### src/rtl/arb_pkg.sv
// Shared arbitration package: requester count, index width and FSM state
// encoding. Also imported by the 5-to-32 decoder wrapper, so keep it
// free of arbiter-internal details.
package arb_pkg;
  localparam int N_REQ = 32;
  localparam int IDX_W = 5;

  typedef enum logic {
    IDLE  = 1'b0,
    GRANT = 1'b1
  } arb_state_t;
endpackage

### src/rtl/rr_arbiter32_if.sv
// Request/grant bus between the requesters and the arbiter.
//   req       : level request vector, bit i = requester i
//   gnt_idx   : registered winner index (drives the decoder)
//   gnt_valid : gnt_idx holds a winner
//   gnt_ready : downstream accepts gnt_idx this cycle
//   gnt_lock  : keep ptr on accept (only with RR_ARB_LOCK_EN)
//   ptr       : current highest-priority index, visibility only
// slave modport = arbiter side, master modport = requester/consumer side.
interface rr_arbiter32_if;
  import arb_pkg::*;

  logic [N_REQ-1:0] req;
  logic [IDX_W-1:0] gnt_idx;
  logic             gnt_valid;
  logic             gnt_ready;
`ifdef RR_ARB_LOCK_EN
  logic             gnt_lock;
`endif
  logic [IDX_W-1:0] ptr;

  modport slave (
    input  req,
    input  gnt_ready,
`ifdef RR_ARB_LOCK_EN
    input  gnt_lock,
`endif
    output gnt_idx,
    output gnt_valid,
    output ptr
  );

  modport master (
    output req,
    output gnt_ready,
`ifdef RR_ARB_LOCK_EN
    output gnt_lock,
`endif
    input  gnt_idx,
    input  gnt_valid,
    input  ptr
  );
endinterface

### src/rtl/rr_pick32.sv
// Combinational round-robin pick: rotate req so that bit ptr lands at
// position 0, take the lowest set bit, then add ptr back to undo the
// rotation. Index arithmetic is IDX_W wide so wrap 31->0 is free.
//   req : request vector
//   ptr : search start (highest priority)
//   idx : first set bit at or above ptr, wrapping
//   any : at least one request set
module rr_pick32
  import arb_pkg::*;
(
  input  logic [N_REQ-1:0] req,
  input  logic [IDX_W-1:0] ptr,
  output logic [IDX_W-1:0] idx,
  output logic             any
);
  logic [N_REQ-1:0] rot;
  logic [IDX_W-1:0] off;

  for (genvar i = 0; i < N_REQ; i++) begin : g_rot
    assign rot[i] = req[IDX_W'(i) + ptr];
  end

  always_comb begin
    off = '0;
    for (int i = N_REQ - 1; i >= 0; i--)
      if (rot[i]) off = IDX_W'(i);
  end

  assign idx = ptr + off;
  assign any = |req;
endmodule

### src/rtl/rr_arbiter32.sv
// Round-robin arbiter, 32 requesters, registered winner index with a
// valid/ready handshake. Holds only the FSM and registers; the search is
// done in rr_pick32.
//   clk   : clock, rising edge
//   rst_n : async active-low reset
//   bus   : rr_arbiter32_if.slave (req, gnt_idx, gnt_valid, gnt_ready, ptr,
//           gnt_lock when RR_ARB_LOCK_EN is defined)
// Optional feature macro: RR_ARB_LOCK_EN (lock keeps ptr and re-grants the
// same index while it is still requesting).
module rr_arbiter32
  import arb_pkg::*;
(
  input  logic           clk,
  input  logic           rst_n,
  rr_arbiter32_if.slave  bus
);
  arb_state_t       state;
  logic [IDX_W-1:0] gnt_idx_q;
  logic             gnt_valid_q;
  logic [IDX_W-1:0] ptr_q;

  logic [IDX_W-1:0] nxt_ptr;
  logic [IDX_W-1:0] pick_ptr;
  logic [IDX_W-1:0] pick_idx;
  logic             pick_any;
  logic             lock;

`ifdef RR_ARB_LOCK_EN
  assign lock = bus.gnt_lock;
`else
  assign lock = 1'b0;
`endif

  // ptr after an accept; the just-accepted index becomes lowest priority.
  // Search start for re-arbitration: in IDLE use the held ptr; on accept
  // use the new ptr, except a lock with the owner still requesting starts
  // at the owner so it wins again.
  always_comb begin
    nxt_ptr  = lock ? ptr_q : gnt_idx_q + 1'b1;
    pick_ptr = ptr_q;
    if (state == GRANT)
      pick_ptr = (lock && bus.req[gnt_idx_q]) ? gnt_idx_q : nxt_ptr;
  end

  rr_pick32 u_pick (
    .req (bus.req),
    .ptr (pick_ptr),
    .idx (pick_idx),
    .any (pick_any)
  );

  always_ff @(posedge clk or negedge rst_n) begin
    if (!rst_n) begin
      state       <= IDLE;
      gnt_idx_q   <= '0;
      gnt_valid_q <= 1'b0;
      ptr_q       <= '0;
    end else begin
      case (state)
        IDLE: begin
          if (pick_any) begin
            gnt_idx_q   <= pick_idx;
            gnt_valid_q <= 1'b1;
            state       <= GRANT;
          end
        end
        GRANT: begin
          // winner held, no retraction, until accepted
          if (bus.gnt_ready) begin
            ptr_q <= nxt_ptr;
            if (pick_any) begin
              gnt_idx_q <= pick_idx;
            end else begin
              gnt_valid_q <= 1'b0;
              state       <= IDLE;
            end
          end
        end
        default: state <= IDLE;
      endcase
    end
  end

  assign bus.gnt_idx   = gnt_idx_q;
  assign bus.gnt_valid = gnt_valid_q;
  assign bus.ptr       = ptr_q;
endmodule
### src/flat_wrapper.sv
// flat-port wrapper written by rule: the top's interface ports become plain ports
module rr_arbiter32_flat import arb_pkg::*;
  (clk, rst_n, bus_req, bus_gnt_ready, bus_gnt_idx, bus_gnt_valid, bus_ptr);
  rr_arbiter32_if bus_i ();
  input  logic clk;
  input  logic rst_n;
  input wire logic [$bits(bus_i.req)-1:0] bus_req;
  input wire logic [$bits(bus_i.gnt_ready)-1:0] bus_gnt_ready;
  output wire logic [$bits(bus_i.gnt_idx)-1:0] bus_gnt_idx;
  output wire logic [$bits(bus_i.gnt_valid)-1:0] bus_gnt_valid;
  output wire logic [$bits(bus_i.ptr)-1:0] bus_ptr;
  assign bus_i.req = bus_req;
  assign bus_i.gnt_ready = bus_gnt_ready;
  assign bus_gnt_idx = bus_i.gnt_idx;
  assign bus_gnt_valid = bus_i.gnt_valid;
  assign bus_ptr = bus_i.ptr;
  rr_arbiter32 u_core (.clk(clk), .rst_n(rst_n), .bus(bus_i));
endmodule
### config.mk
export PLATFORM = ihp-sg13g2
export DESIGN_NAME = rr_arbiter32_flat
export DESIGN_NICKNAME = d
export VERILOG_FILES = /design/src/rtl/arb_pkg.sv /design/src/rtl/rr_arbiter32_if.sv /design/src/rtl/rr_pick32.sv /design/src/rtl/rr_arbiter32.sv /design/src/flat_wrapper.sv
export SDC_FILE = /design/constraint.sdc
export NUM_CORES = 1
export LEC_CHECK = 0
export BUFFER_PORTS_ARGS = -buffer_cell sg13g2_buf_4
export CAP_MARGIN = 15
export CORE_MARGIN = 22
export CORE_UTILIZATION = 45
export CTS_BUF_LIST = sg13g2_buf_2
export DETAILED_ROUTE_END_ITERATION = 8
export PLACE_DENSITY = 0.65
export SLEW_MARGIN = 40
export SYNTH_ARGS = -nofsm -noshare
export SYNTH_HDL_FRONTEND = slang
export SYNTH_SLANG_ARGS = --single-unit
### constraint.sdc
create_clock -name clk -period 3.7 [get_ports clk]
set_input_delay 0 -clock clk [delete_from_list [all_inputs] [get_ports clk]]
set_output_delay 0 -clock clk [all_outputs]
set_load 0.02 [all_outputs]
---- After elaboration in Yosys (flattened, before gate mapping) ----
Cells that the tools add are included.
word-level totals
  register bits after elaboration ......... 12
  input port bits ......................... 35
  output and inout port bits .............. 11
  word-level logic and storage cells ...... 183
operators by class
  add/sub/neg operators ................... 33
  magnitude comparators ................... 32
  equality and inequality tests ........... 3
  muxes and demuxes ....................... 107
  bitwise gates (word level) .............. 1
  reduce and logical (&&, ||, !) cells .... 3
operators by type and width
  operator                                            number
  < comparator 5 x 6 -> 1 bit, second input constant  32
  2-to-1 mux 5 bit                                    35
  binary-select mux 1 bit (select 5 bit)              32
  adder 5 bit, first input constant                   16
  adder 4 x 5 -> 5 bit, first input constant          8
  2-to-1 mux 1 bit                                    37
  OR reduction 32 bit                                 1
  adder 3 x 5 -> 5 bit, first input constant          4
  adder 2 x 5 -> 5 bit, first input constant          2
  case mux 5 bit (2 select lines)                     1
  adder 1 x 5 -> 5 bit, first input constant          1
  adder 5 x 1 -> 5 bit, second input constant         1
  adder 5 bit                                         1
  != test 2 bit, second input constant                2
  case mux 1 bit (2 select lines)                     2
  AND reduction 3 bit                                 1
  != test 2 x 1 -> 1 bit, second input constant       1
  AND reduction 2 bit                                 1
  NOT 1 bit                                           1

---- Logic depth before layout (Yosys ltp) ----
Gate-level depths: netlist of the first run.
  depth in word-level cells ............... 41
  gate-level depth with buffers ........... 19
  mapped depth without buffers ............ 14

---- Cells and area by module ----
From an unflattened synthesis of the first run, not the netlist that was laid out.
second synthesis, totals
  cell total of the unflattened synthesis .. 638
  area total of the unflattened synthesis .. 9,768.4 µm²
modules (own cells, without submodules)
  module        instances  cells each  area an instance (µm²)  seq. area each (µm²)
  rr_pick32     1          585         8,748.7                 0.0
  rr_arbiter32  1          53          1,019.7                 587.9

---- Worst setup path before layout of the first run ----
No wires, ideal clock.
  kind .................................... reg2reg
  start point ............................. reg u_core.gnt_idx_q[1], in the netlist u_core.bus.gnt_idx[1]
  end point ............................... reg u_core.gnt_idx_q[4], in the netlist u_core.bus.gnt_idx[4]
  setup time .............................. 0.126 ns
  arrival time ............................ 2.549 ns
  required time ........................... 3.574 ns
  setup slack ............................. 1.025 ns
  cell stages (with the launch flop) ...... 19
  path buffers ............................ 4
  clock period less this slack ............ 2.675 ns
  cell sequence ........................... dfrbpq_1 > buf_8 > and4_1 > buf_2 > a221oi_1 > buf_4 > buf_2 > or3_1 > xnor2_1 > mux4_1 > a21oi_1 > nand3b_1 > nor4_2 > a21oi_2 > o21ai_1 > a221oi_1 > a221oi_1 > xor2_1 > o21ai_1
on the way
  longest elaborated chain between the ends .. 41
  elaborated cells between the ends (all ways) .. 133
  classes of those cells .................. 33 x add/sub; 100 x mux
RTL lines
  item                                    RTL line                                text
  from (decl)                             rr_arbiter32.sv:18                      logic [IDX_W-1:0] gnt_idx_q;
  from (signal assigned)                  rr_arbiter32.sv:62                      gnt_idx_q <= pick_idx;
  from (signal assigned)                  rr_arbiter32.sv:72                      gnt_idx_q <= pick_idx;
  adder 5 x 1 -> 5 bit (*)                rr_arbiter32.sv:39                      nxt_ptr = lock ? ptr_q : gnt_idx_q + 1'b1;
  2-to-1 mux 5 bit (*)                    rr_arbiter32.sv:41                      if (state == GRANT)
  adder 5 bit                             rr_pick32.sv:20                         assign rot[i] = req[IDX_W'(i) + ptr];
  binary-select mux 1 bit (select 5 bit)  rr_pick32.sv:20
  2-to-1 mux 1 bit (implied by the code)  rr_pick32.sv:20
  2-to-1 mux 5 bit (32 in series)         rr_pick32.sv:26                         if (rot[i]) off = IDX_W'(i);
  adder 5 bit (*)                         rr_pick32.sv:29                         assign idx = ptr + off;
  2-to-1 mux 5 bit (*)                    rr_arbiter32.sv:61, rr_arbiter32.sv:71
  2-to-1 mux 5 bit                        rr_arbiter32.sv:69                      if (bus.gnt_ready) begin
  case mux 5 bit (2 select lines) (*)     rr_arbiter32.sv:59                      case (state)
Every way passes the cells marked *; elsewhere a longest branch is shown, timed or not. The select of a mux whose other input is x is not followed.
A chain may end at the register's enable or synchronous reset.

---- Worst setup path in the final report of the first run ----
  start point ............................. reg u_core.gnt_idx_q[2], in the netlist u_core.bus.gnt_idx[2]
  end point ............................... reg u_core.gnt_idx_q[4], in the netlist u_core.bus.gnt_idx[4]
Same word-level chain as after synthesis.

==> results.txt, run 1 <==
Outcome: finished clean
Max-slew headroom: 0.8019
Max stage delay on crit path: 340 ps
Crit. Startpoint: u_core.bus.gnt_idx[2]
Chip width: 190.0 um
R2r setup slk: 250 ps
Maxcap violations: 0
Metal2 Use GR: 0.2252
Synth warn: 1
Cell Chain, Critical Path: buf_1, and4_1, a221oi_1, buf_1, buf_1, buf_1, nor2b_1, a22oi_1, nand2_1, a221oi_1, nand3b_1, nor4_2, a21oi_2, o21ai_1, a221oi_1, a221oi_1, xor2_1, o21ai_1
Synth-to-Final Area Change: 4.354%
Max Fclk: 289.7 MHz
HP Start: bus_gnt_ready
Worst Path Max Fanout: 8
Tap cells: 0
Clock Skew: 12.85 ps
I/O Pins: 46
Tcrit/Tclk final: 0.9329
Metal3 usage: 0.1420
Critical path arrival: 3510 ps
Metal4 usage: 0.003487
Starting DRT DRC Count: 509
IO buf count: 45
Reg2reg start: u_core.bus.gnt_idx[2]
Die ar.: 0.03608 mm^2
Total number of vias: 5773
Initial Util: 0.4588
Final global-route overflow total: 0
Cell area after synthesis: 0.009585 mm^2
WP buf/inv: 4
Initial antenna violation count: 0
Max-fanout violation count: 0
Core Footprint: 0.02089 mm^2
Clk sink count: 12
DRT Wirelength: 24910 um
Crit. End Element: register
Antenna Nets Post-Route: 0
Worst path slowest cell: a221oi_1
Syn Inst Count: 683
Total CTS buffers: 3
Syn_nets: 718
Pin count of the biggest net entering global routing: 9
Fraction of layout cells with a size suffix above 1: 0.09691
CP Launch Type: register
First-pass GRT wire length: 38580 um
Register area share after synthesis: 0.06134
Root buf cell: buf_2
Ant. Diodes: 0
Row count: 38
CTS clk-pin slew, worst paths: 90 ps
Final Util: 0.4788
CTS tree: built
Hold Fails Final Rpt: 0
DR vias/cell: 8.108
GP Congestion: 0.5484
Final #Nets: 749
RSZ-0062 raised after global routing: no
TNS Setup: 0 ps
Gr busiest metal: Metal2
Minimum clock period: 3452 ps
HPWL Detailed: 20650 um
Distinct cells, synth: 35
Gr usage total: 0.09019
Clock buffer depth: 2
Seq cells post-synth: 12
Htree depth: 1
Worst Path Required: 3760 ps
Vias in the first global route: 5574
Syn avg cell area: 14.03 um^2
Setup violators final: 0
Largest delay contributor family on the critical path: compound AO/OA/AOI/OAI gates
Worst min path class: in -> reg
Drt wl/cell: 34.99 um
CP Class: reg -> reg
Die H: 190.0 um
Residual DRC: 0
Fillers: 1280
Later-pin clock latency in the skew report: 180 ps
Worst-Margin Slew: 496.6 ps
Pins over their slew limit: 0
Number of detailed-route iterations in the first pass: 5
[logic make-up after synthesis]
logic type | share of synthesized area
AND/OR/NAND/NOR | 0.2429
AO/OA/AOI/OAI | 0.1627
buffers and inverters | 0.1183
multiplexers | 0.3724
XOR/XNOR | 0.04241
flip-flops | 0.06134
[metrics by stage]
stage          worst slack (ps)  area (um^2)  instances  hold WS, ps
2_1_floorplan              1025         9585        683        97.01
5_1_grt                   6.342        10000        712        13.84
4_1_cts                   269.1         9967        708        30.45
3_5_place_dp              298.6         9923        704        198.0
6_report                  248.2        10000        712        30.59
3_3_place_gp              312.6         9923        704        193.1
[path summary, 6_finish.rpt]
kind | to | cells past startpoint
hold reg to reg | u_core.bus.ptr[4] | 2
min in group asynchronous | u_core.bus.ptr[0] | 2
hold / removal | u_core.state | 3
max in group asynchronous | u_core.bus.gnt_idx[3] | 3
setup reg to reg | u_core.bus.gnt_idx[4] | 18
setup / recovery | u_core.bus.gnt_idx[4] | 18
[worst reg2reg max path, stage delays in order, from the launching register on]
cell and delay [ps]:
dfrbpq_1 250, buf_1 160, and4_1 190, a221oi_1 320, buf_1 200, buf_1 170
buf_1 180, nor2b_1 100, a22oi_1 110, nand2_1 80, a221oi_1 340, nand3b_1 270
nor4_2 150, a21oi_2 100, o21ai_1 180, a221oi_1 130, a221oi_1 190, xor2_1 140
o21ai_1 60
[layer usage]
layer	share of wire	up-vias	wire length [um]
Metal1	-	2706	-
Metal2	0.49	2760	12080
Metal3	0.45	297	11150
Metal4	0.065	10	1622
Metal5	0.0022	-	56
[area by class of cell]
type                            count  area [um^2]  share of cell area
Timing Repair Buffer              128         1317              0.1317
Inverter                           37        201.4             0.02013
Sequential cell                    12        587.9             0.05877
Clock buffer                        3        27.22            0.002721
Multi-Input combinational cell    532         7869              0.7867
[repair_timing]
item / in CTS / in global routing
endpoints found under the setup margin: 0 / 1
gates resized for setup: 0 / 1
hold buffers: 1 / 0
setup buffers: 0 / 4
hold endpoints to repair: 3 / 0
[synth_stat cells, drive strengths merged]
| cell | number | share of area |
|---|---|---|
| a21oi | 20 | 0.019 |
| nor2b | 30 | 0.028 |
| dfrbpq | 12 | 0.061 |
| xnor2 | 23 | 0.035 |
| inv | 37 | 0.021 |
| xor2 | 5 | 0.0076 |
| and3 | 4 | 0.0053 |
| nand2 | 41 | 0.031 |
| nand3 | 17 | 0.016 |
| nand2b | 12 | 0.011 |
| buf | 102 | 0.097 |
| and4 | 5 | 0.0076 |
| a221oi | 30 | 0.045 |
| or2 | 10 | 0.0095 |
| or3 | 3 | 0.0040 |
| nor3 | 13 | 0.013 |
| a22oi | 34 | 0.038 |
| a21o | 14 | 0.019 |
| nand3b | 5 | 0.0066 |
| nor2 | 40 | 0.031 |
| nand4 | 18 | 0.020 |
| mux4 | 77 | 0.31 |
| or4 | 3 | 0.0045 |
| o21ai | 43 | 0.041 |
| mux2 | 35 | 0.066 |
| and2 | 31 | 0.029 |
| nor4 | 19 | 0.025 |
[cells in the final DEF (no fill, tap or decap), types with 12 or more instances in the layout]
| master | n |
|---|---|
| o21ai_1 | 43 |
| dfrbpq_1 | 12 |
| nand2b_1 | 12 |
| mux4_1 | 77 |
| inv_1 | 37 |
| and2_1 | 31 |
| nor2_1 | 39 |
| nand3_1 | 17 |
| a221oi_1 | 30 |
| a21o_1 | 14 |
| nand2_1 | 41 |
| nor2b_1 | 30 |
| buf_1 | 69 |
| a22oi_1 | 34 |
| buf_4 | 45 |
| xnor2_1 | 23 |
| mux2_1 | 35 |
| buf_2 | 14 |
| nor4_1 | 16 |
| a21oi_1 | 18 |
| nor3_1 | 12 |
| nand4_1 | 18 |
[sequential cells by signal, summed over array words and instances, names as in the netlist]
| signal | flops |
|---|---|
| u_core.bus.ptr | 5 |
| u_core.bus.gnt_valid | 1 |
| u_core.bus.gnt_idx | 5 |
| u_core.state | 1 |
Power of run 1 is not shown: default switching activity piles up to over one toggle a cycle in this logic, so the estimate is an artifact.
==> run 2, diff against run 1 <==
BUFFER_PORTS_ARGS = -buffer_cell sg13g2_buf_2   (was -buffer_cell sg13g2_buf_4)
REMOVE_ABC_BUFFERS = 1   (was default)
==> results.txt, run 2 (synthesis gave the netlist of run 1 again) <==
Outcome: finished clean
Ant. Diodes: 0 (unchanged)
Row count: 38 (unchanged)
RSZ-0062 raised after global routing: no
Antenna Nets Post-Route: 0 (unchanged)
Hold Fails Final Rpt: 0 (unchanged)
Pre-CTS setup slack: 292.1 ps (-6.482 ps)
Metal4 WL post-DR: 2227 um (+37%)
Root buf cell: buf_2
Worst min path class: in -> async
GP Congestion: 0.5532 (+0.88%)
Tap cells: 0 (unchanged)
Die ar.: 0.03608 mm^2 (unchanged)
Final Util: 0.4651 (-0.01372)
Maxcap violations: 0 (unchanged)
Total CTS buffers: 3 (unchanged)
CTS tree: built
Minimum clock period: 3424 ps (-28.11 ps)
CP Launch Type: register
Setup violators final: 0 (unchanged)
Worst r2r path cells: 16 (-2)
Synth-to-Final Area Change: 1.363%
Later-pin clock latency in the skew report: 170 ps (about the same)
CP most frequent cell: a221oi_1
Cell Chain, Critical Path: buf_1, buf_1, nand3b_1, a21o_1, nand4_1, mux2_1, a21o_1, a221oi_1, nand3b_1, nor4_2, a21oi_2, o21ai_1, a221oi_1, a221oi_1, xor2_1, o21ai_1
Worst-Margin Slew: 772.6 ps (+276.0 ps)
Worst Slack Setup Final: 276.3 ps (+28.11 ps)
CP Class: reg -> reg
Worst flop-to-flop path endpoint: u_core.bus.gnt_idx[4]
First-pass GRT wire length: 39020 um (+1.1%)
Tcrit/Tclk final: 0.9253 (-0.007598)
Clk sink count: 12 (unchanged)
Max stage delay on crit path: 430 ps (+90 ps)
CTS hold repair buffers: 0 (-1)
Gr usage total: 0.09256 (+0.002362)
Fillers: 1287 (+0.55%)
Worst Path Max Fanout: 8 (unchanged)
Non-filler cells, final: 707 (-0.70%)
Largest delay contributor family on the critical path: compound AO/OA/AOI/OAI gates
Max Fclk: 292.1 MHz (+0.82%)
Number of detailed-route iterations in the first pass: 5 (unchanged)
WL Metal2: 12470 um (+3.2%)
Metal3 wire len: 10920 um (-2.1%)
I/O Pins: 46 (unchanged)
Cell Count Post-Placement: 704 (unchanged)
Vias in the first global route: 5608 (+0.61%)
TNS Setup: 0 ps (unchanged)
Drt wl/cell: 36.23 um (+3.6%)
Critical path arrival: 3480 ps (-30 ps)
Htree depth: 1 (unchanged)
Clock Skew: 2.393 ps (-10.45 ps)
Post-CTS Resized: 0 (unchanged)
Seq. cell area: 587.9 um^2 (unchanged)
Core Footprint: 0.02089 mm^2 (unchanged)
Multi-input logic area: 0.007864 mm^2 (about the same)
Post-CTS setup buffers: 0 (unchanged)
Final #Nets: 744 (-0.67%)
Initial Util: 0.4588 (unchanged)
Final global-route overflow total: 0 (unchanged)
CTS clk-pin slew, worst paths: 70 ps (-20 ps)
Reg2reg start: u_core.state
R2r setup slk: 280 ps (+30 ps)
IO buf count: 45 (unchanged)
DR vias/cell: 8.112 (about the same)
Die H: 190.0 um (unchanged)
Starting DRT DRC Count: 515 (+1.2%)
DRT Wirelength: 25620 um (+2.8%)
Crit. End Element: register
Commonest non-fill, non-tap cells in the layout: 77 x mux4_1, 66 x buf_1, 56 x buf_2
Fraction of layout cells with a size suffix above 1: 0.09477 (-0.002143)
Worst Path Required: 3760 ps (about the same)
WP buf/inv: 2 (-2)
Initial antenna violation count: 0 (unchanged)
Max-fanout violation count: 0 (unchanged)
Worst path slowest cell: nand4_1
Most common cell after layout, fill and taps aside: mux4_1
Pin count of the biggest net entering global routing: 9 (unchanged)
Pins over their slew limit: 0 (unchanged)
HPWL Detailed: 21280 um (+3.0%)
Chip width: 190.0 um (unchanged)
Max-slew headroom: 0.6919 (-0.1101)
Residual DRC: 0 (unchanged)
Clock buffer depth: 2 (unchanged)
Total number of vias: 5735 (-0.66%)
## run 2: cell types whose count changed in the layout (fill, tap and decap cells not counted), sizes merged
cell and change:
buf -4, dlygate4sd3 -1
## run 2: through the flow
stage	hold slack (ps)	cell area (um^2)
after global routing	26.69	9716
after detailed placement	231.0	9689
final	44.26	9716
after CTS	43.02	9716
after global placement	222.6	9689
after floorplan	97.01	8653
## run 2: routing by layer
layer / GRT usage / part of all wire / up-vias
Metal1: - / - / 2700
Metal2: 0.2330 / 0.49 / 2763
Metal3: 0.1373 / 0.43 / 270
Metal4: 0.01258 / 0.087 / 2
Metal5: 0 / 0.00027 / -
## run 2: how the worst max path moves through the flow
stage                          startpoint                    end  slack, ps  cells after the start
finish                       u_core.state  u_core.bus.gnt_idx[4]        280                     16
global route                 u_core.state  u_core.bus.gnt_idx[4]         10                     16
CTS                 u_core.bus.gnt_idx[0]  u_core.bus.gnt_idx[4]        260                     15
detailed placement  u_core.bus.gnt_idx[0]  u_core.bus.gnt_idx[4]        290                     15
global placement    u_core.bus.gnt_idx[0]  u_core.bus.gnt_idx[4]        350                     15
floorplan                    u_core.state  u_core.bus.gnt_idx[4]       -910                     12
## run 2: final cells by class
type | count | share of cell area
Clock buffer | 3 | 0.002801
Inverter | 37 | 0.02073
Multi-Input combinational cell | 532 | 0.8093
Sequential cell | 12 | 0.06050
Timing Repair Buffer | 123 | 0.1066
Power of run 2 is left out for the same reason.
==> run 3, diff against run 2 <==
BUFFER_PORTS_ARGS = -buffer_cell sg13g2_buf_4   (was -buffer_cell sg13g2_buf_2)
==> results.txt, run 3 (synthesis gave the netlist of run 1 again) <==
Vias in the first global route: 5522 (-1.5%)
Chip width: 190.0 um (unchanged)
Worst r2r path cells: 18 (+2)
Reg2reg start: u_core.state
Initial Util: 0.4588 (unchanged)
Cell Chain, Critical Path: buf_1, buf_2, nand2b_1, and2_1, buf_1, buf_1, mux4_1, a221oi_1, or4_1, a21oi_1, nand3b_1, nor4_2, a21oi_2, o21ai_1, a221oi_1, a221oi_1, xor2_1, o21ai_1
Worst Path Max Fanout: 8 (unchanged)
Critical path arrival: 3500 ps (+20 ps)
I/O Pins: 46 (unchanged)
R2r setup slk: 250 ps (-20 ps)
DR vias/cell: 8.233 (+1.5%)
Minimum clock period: 3448 ps (+23.96 ps)
Htree depth: 1 (unchanged)
Setup violators final: 0 (unchanged)
Outcome: finished clean
Number of detailed-route iterations in the first pass: 4 (-1)
CP Class: reg -> reg
Worst-Margin Slew: 525.0 ps (-247.6 ps)
CTS clk-pin slew, worst paths: 70 ps (about the same)
Die H: 190.0 um (unchanged)
Antenna Nets Post-Route: 0 (unchanged)
IO buf count: 45 (unchanged)
DRT Wirelength: 25190 um (-1.7%)
RSZ-0062 raised after global routing: no
Tcrit/Tclk final: 0.9318 (+0.006476)
Most common cell after layout, fill and taps aside: mux4_1
Post-CTS setup buffers: 0 (unchanged)
Metal3 wire len: 10800 um (-1.1%)
Row count: 38 (unchanged)
Max-fanout violation count: 0 (unchanged)
Clk sink count: 12 (unchanged)
WP buf/inv: 4 (+2)
Pin count of the biggest net entering global routing: 9 (unchanged)
HPWL Detailed: 21110 um (-0.83%)
Total CTS buffers: 3 (unchanged)
Residual DRC: 0 (unchanged)
Final global-route overflow total: 0 (unchanged)
WL Metal2: 12810 um (+2.7%)
Worst flop-to-flop path endpoint: u_core.bus.gnt_idx[4]
Hold Fails Final Rpt: 0 (unchanged)
First-pass GRT wire length: 38790 um (-0.61%)
Worst Path Required: 3750 ps (about the same)
Largest delay contributor family on the critical path: simple AND/OR/NAND/NOR gates
Clock Skew: 3.837 ps (+1.444 ps)
Core Footprint: 0.02089 mm^2 (unchanged)
Die ar.: 0.03608 mm^2 (unchanged)
Synth-to-Final Area Change: 3.350%
Final #Nets: 741 (-0.40%)
Root buf cell: buf_2
CTS hold repair buffers: 0 (unchanged)
Post-CTS Resized: 0 (unchanged)
Maxcap violations: 0 (unchanged)
Fin Hold WS: 20.57 ps (-23.69 ps)
Pins over their slew limit: 0 (unchanged)
Starting DRT DRC Count: 489 (-5.0%)
Tap cells: 0 (unchanged)
Max-slew headroom: 0.7906 (+0.09876)
Commonest non-fill, non-tap cells in the layout: 77 x mux4_1, 65 x buf_1, 47 x buf_4
Fraction of layout cells with a size suffix above 1: 0.09233 (-0.002437)
Gr usage total: 0.09112 (-0.001439)
Worst path slowest cell: buf_1
Worst min path class: in -> async
Total number of vias: 5796 (+1.1%)
CTS tree: built
Max stage delay on crit path: 320 ps (-110 ps)
Drt wl/cell: 35.79 um (-1.2%)
Initial antenna violation count: 0 (unchanged)
Max Fclk: 290.1 MHz (-0.69%)
Later-pin clock latency in the skew report: 170 ps (about the same)
Clock buffer depth: 2 (unchanged)
CP Launch Type: register
Crit. End Element: register
Metal4 WL post-DR: 1586 um (-29%)
Ant. Diodes: 0 (unchanged)
GP Congestion: 0.5501 (-0.56%)
==> run 3: through the flow <==
stage / cell area, um^2 / instances / TNS, ps / util / setup slack (ps)
6_report: 9907 / 704 / 0 / 0.4742 / 252.4
3_3_place_gp: 9879 / 701 / 0 / 0.4729 / 446.6
5_1_grt: 9907 / 704 / 0 / 0.4742 / 55.88
3_5_place_dp: 9879 / 701 / 0 / 0.4729 / 316.7
4_1_cts: 9907 / 704 / 0 / 0.4742 / 297.4
2_1_floorplan: 8653 / 581 / -3984 / - / -914.7
==> run 3: worst max-delay path by stage <==
| stage | cells past startpoint | endpoint | startpoint | slack (ps) |
|---|---|---|---|---|
| detailed placement | 18 | u_core.bus.gnt_idx[4] | u_core.state | 320 |
| global route | 18 | u_core.bus.gnt_idx[4] | u_core.state | 60 |
| floorplan | 12 | u_core.bus.gnt_idx[4] | u_core.state | -910 |
| global placement | 18 | u_core.bus.gnt_idx[4] | u_core.state | 450 |
| finish | 18 | u_core.bus.gnt_idx[4] | u_core.state | 250 |
| CTS | 18 | u_core.bus.gnt_idx[4] | u_core.state | 300 |
==> run 3: layout make-up <==
cell class	instances	area (um^2)
Clock buffer	3	27.22
Sequential cell	12	587.9
Multi-Input combinational cell	532	7864
Timing Repair Buffer	120	1227
Fill cell	1260	10980
Inverter	37	201.4
==> run 3: metal layers <==
metal | GRT usage | vias to the layer above | share of wire
Metal5 | 0 | - | 0
Metal4 | 0.0006227 | 0 | 0.063
Metal3 | 0.1359 | 285 | 0.43
Metal2 | 0.2403 | 2819 | 0.51
Metal1 | - | 2692 | -
==> run 3: worst register-to-register path, stage by stage, from the launching register on <==
cell	delay (ps)
dfrbpq_1	240
buf_1	180
buf_2	150
nand2b_1	90
and2_1	230
buf_1	320
buf_1	220
mux4_1	200
a221oi_1	100
or4_1	260
a21oi_1	130
nand3b_1	200
nor4_2	160
a21oi_2	100
o21ai_1	180
a221oi_1	140
a221oi_1	200
xor2_1	150
o21ai_1	70
Power of run 3 is left out for the same reason.
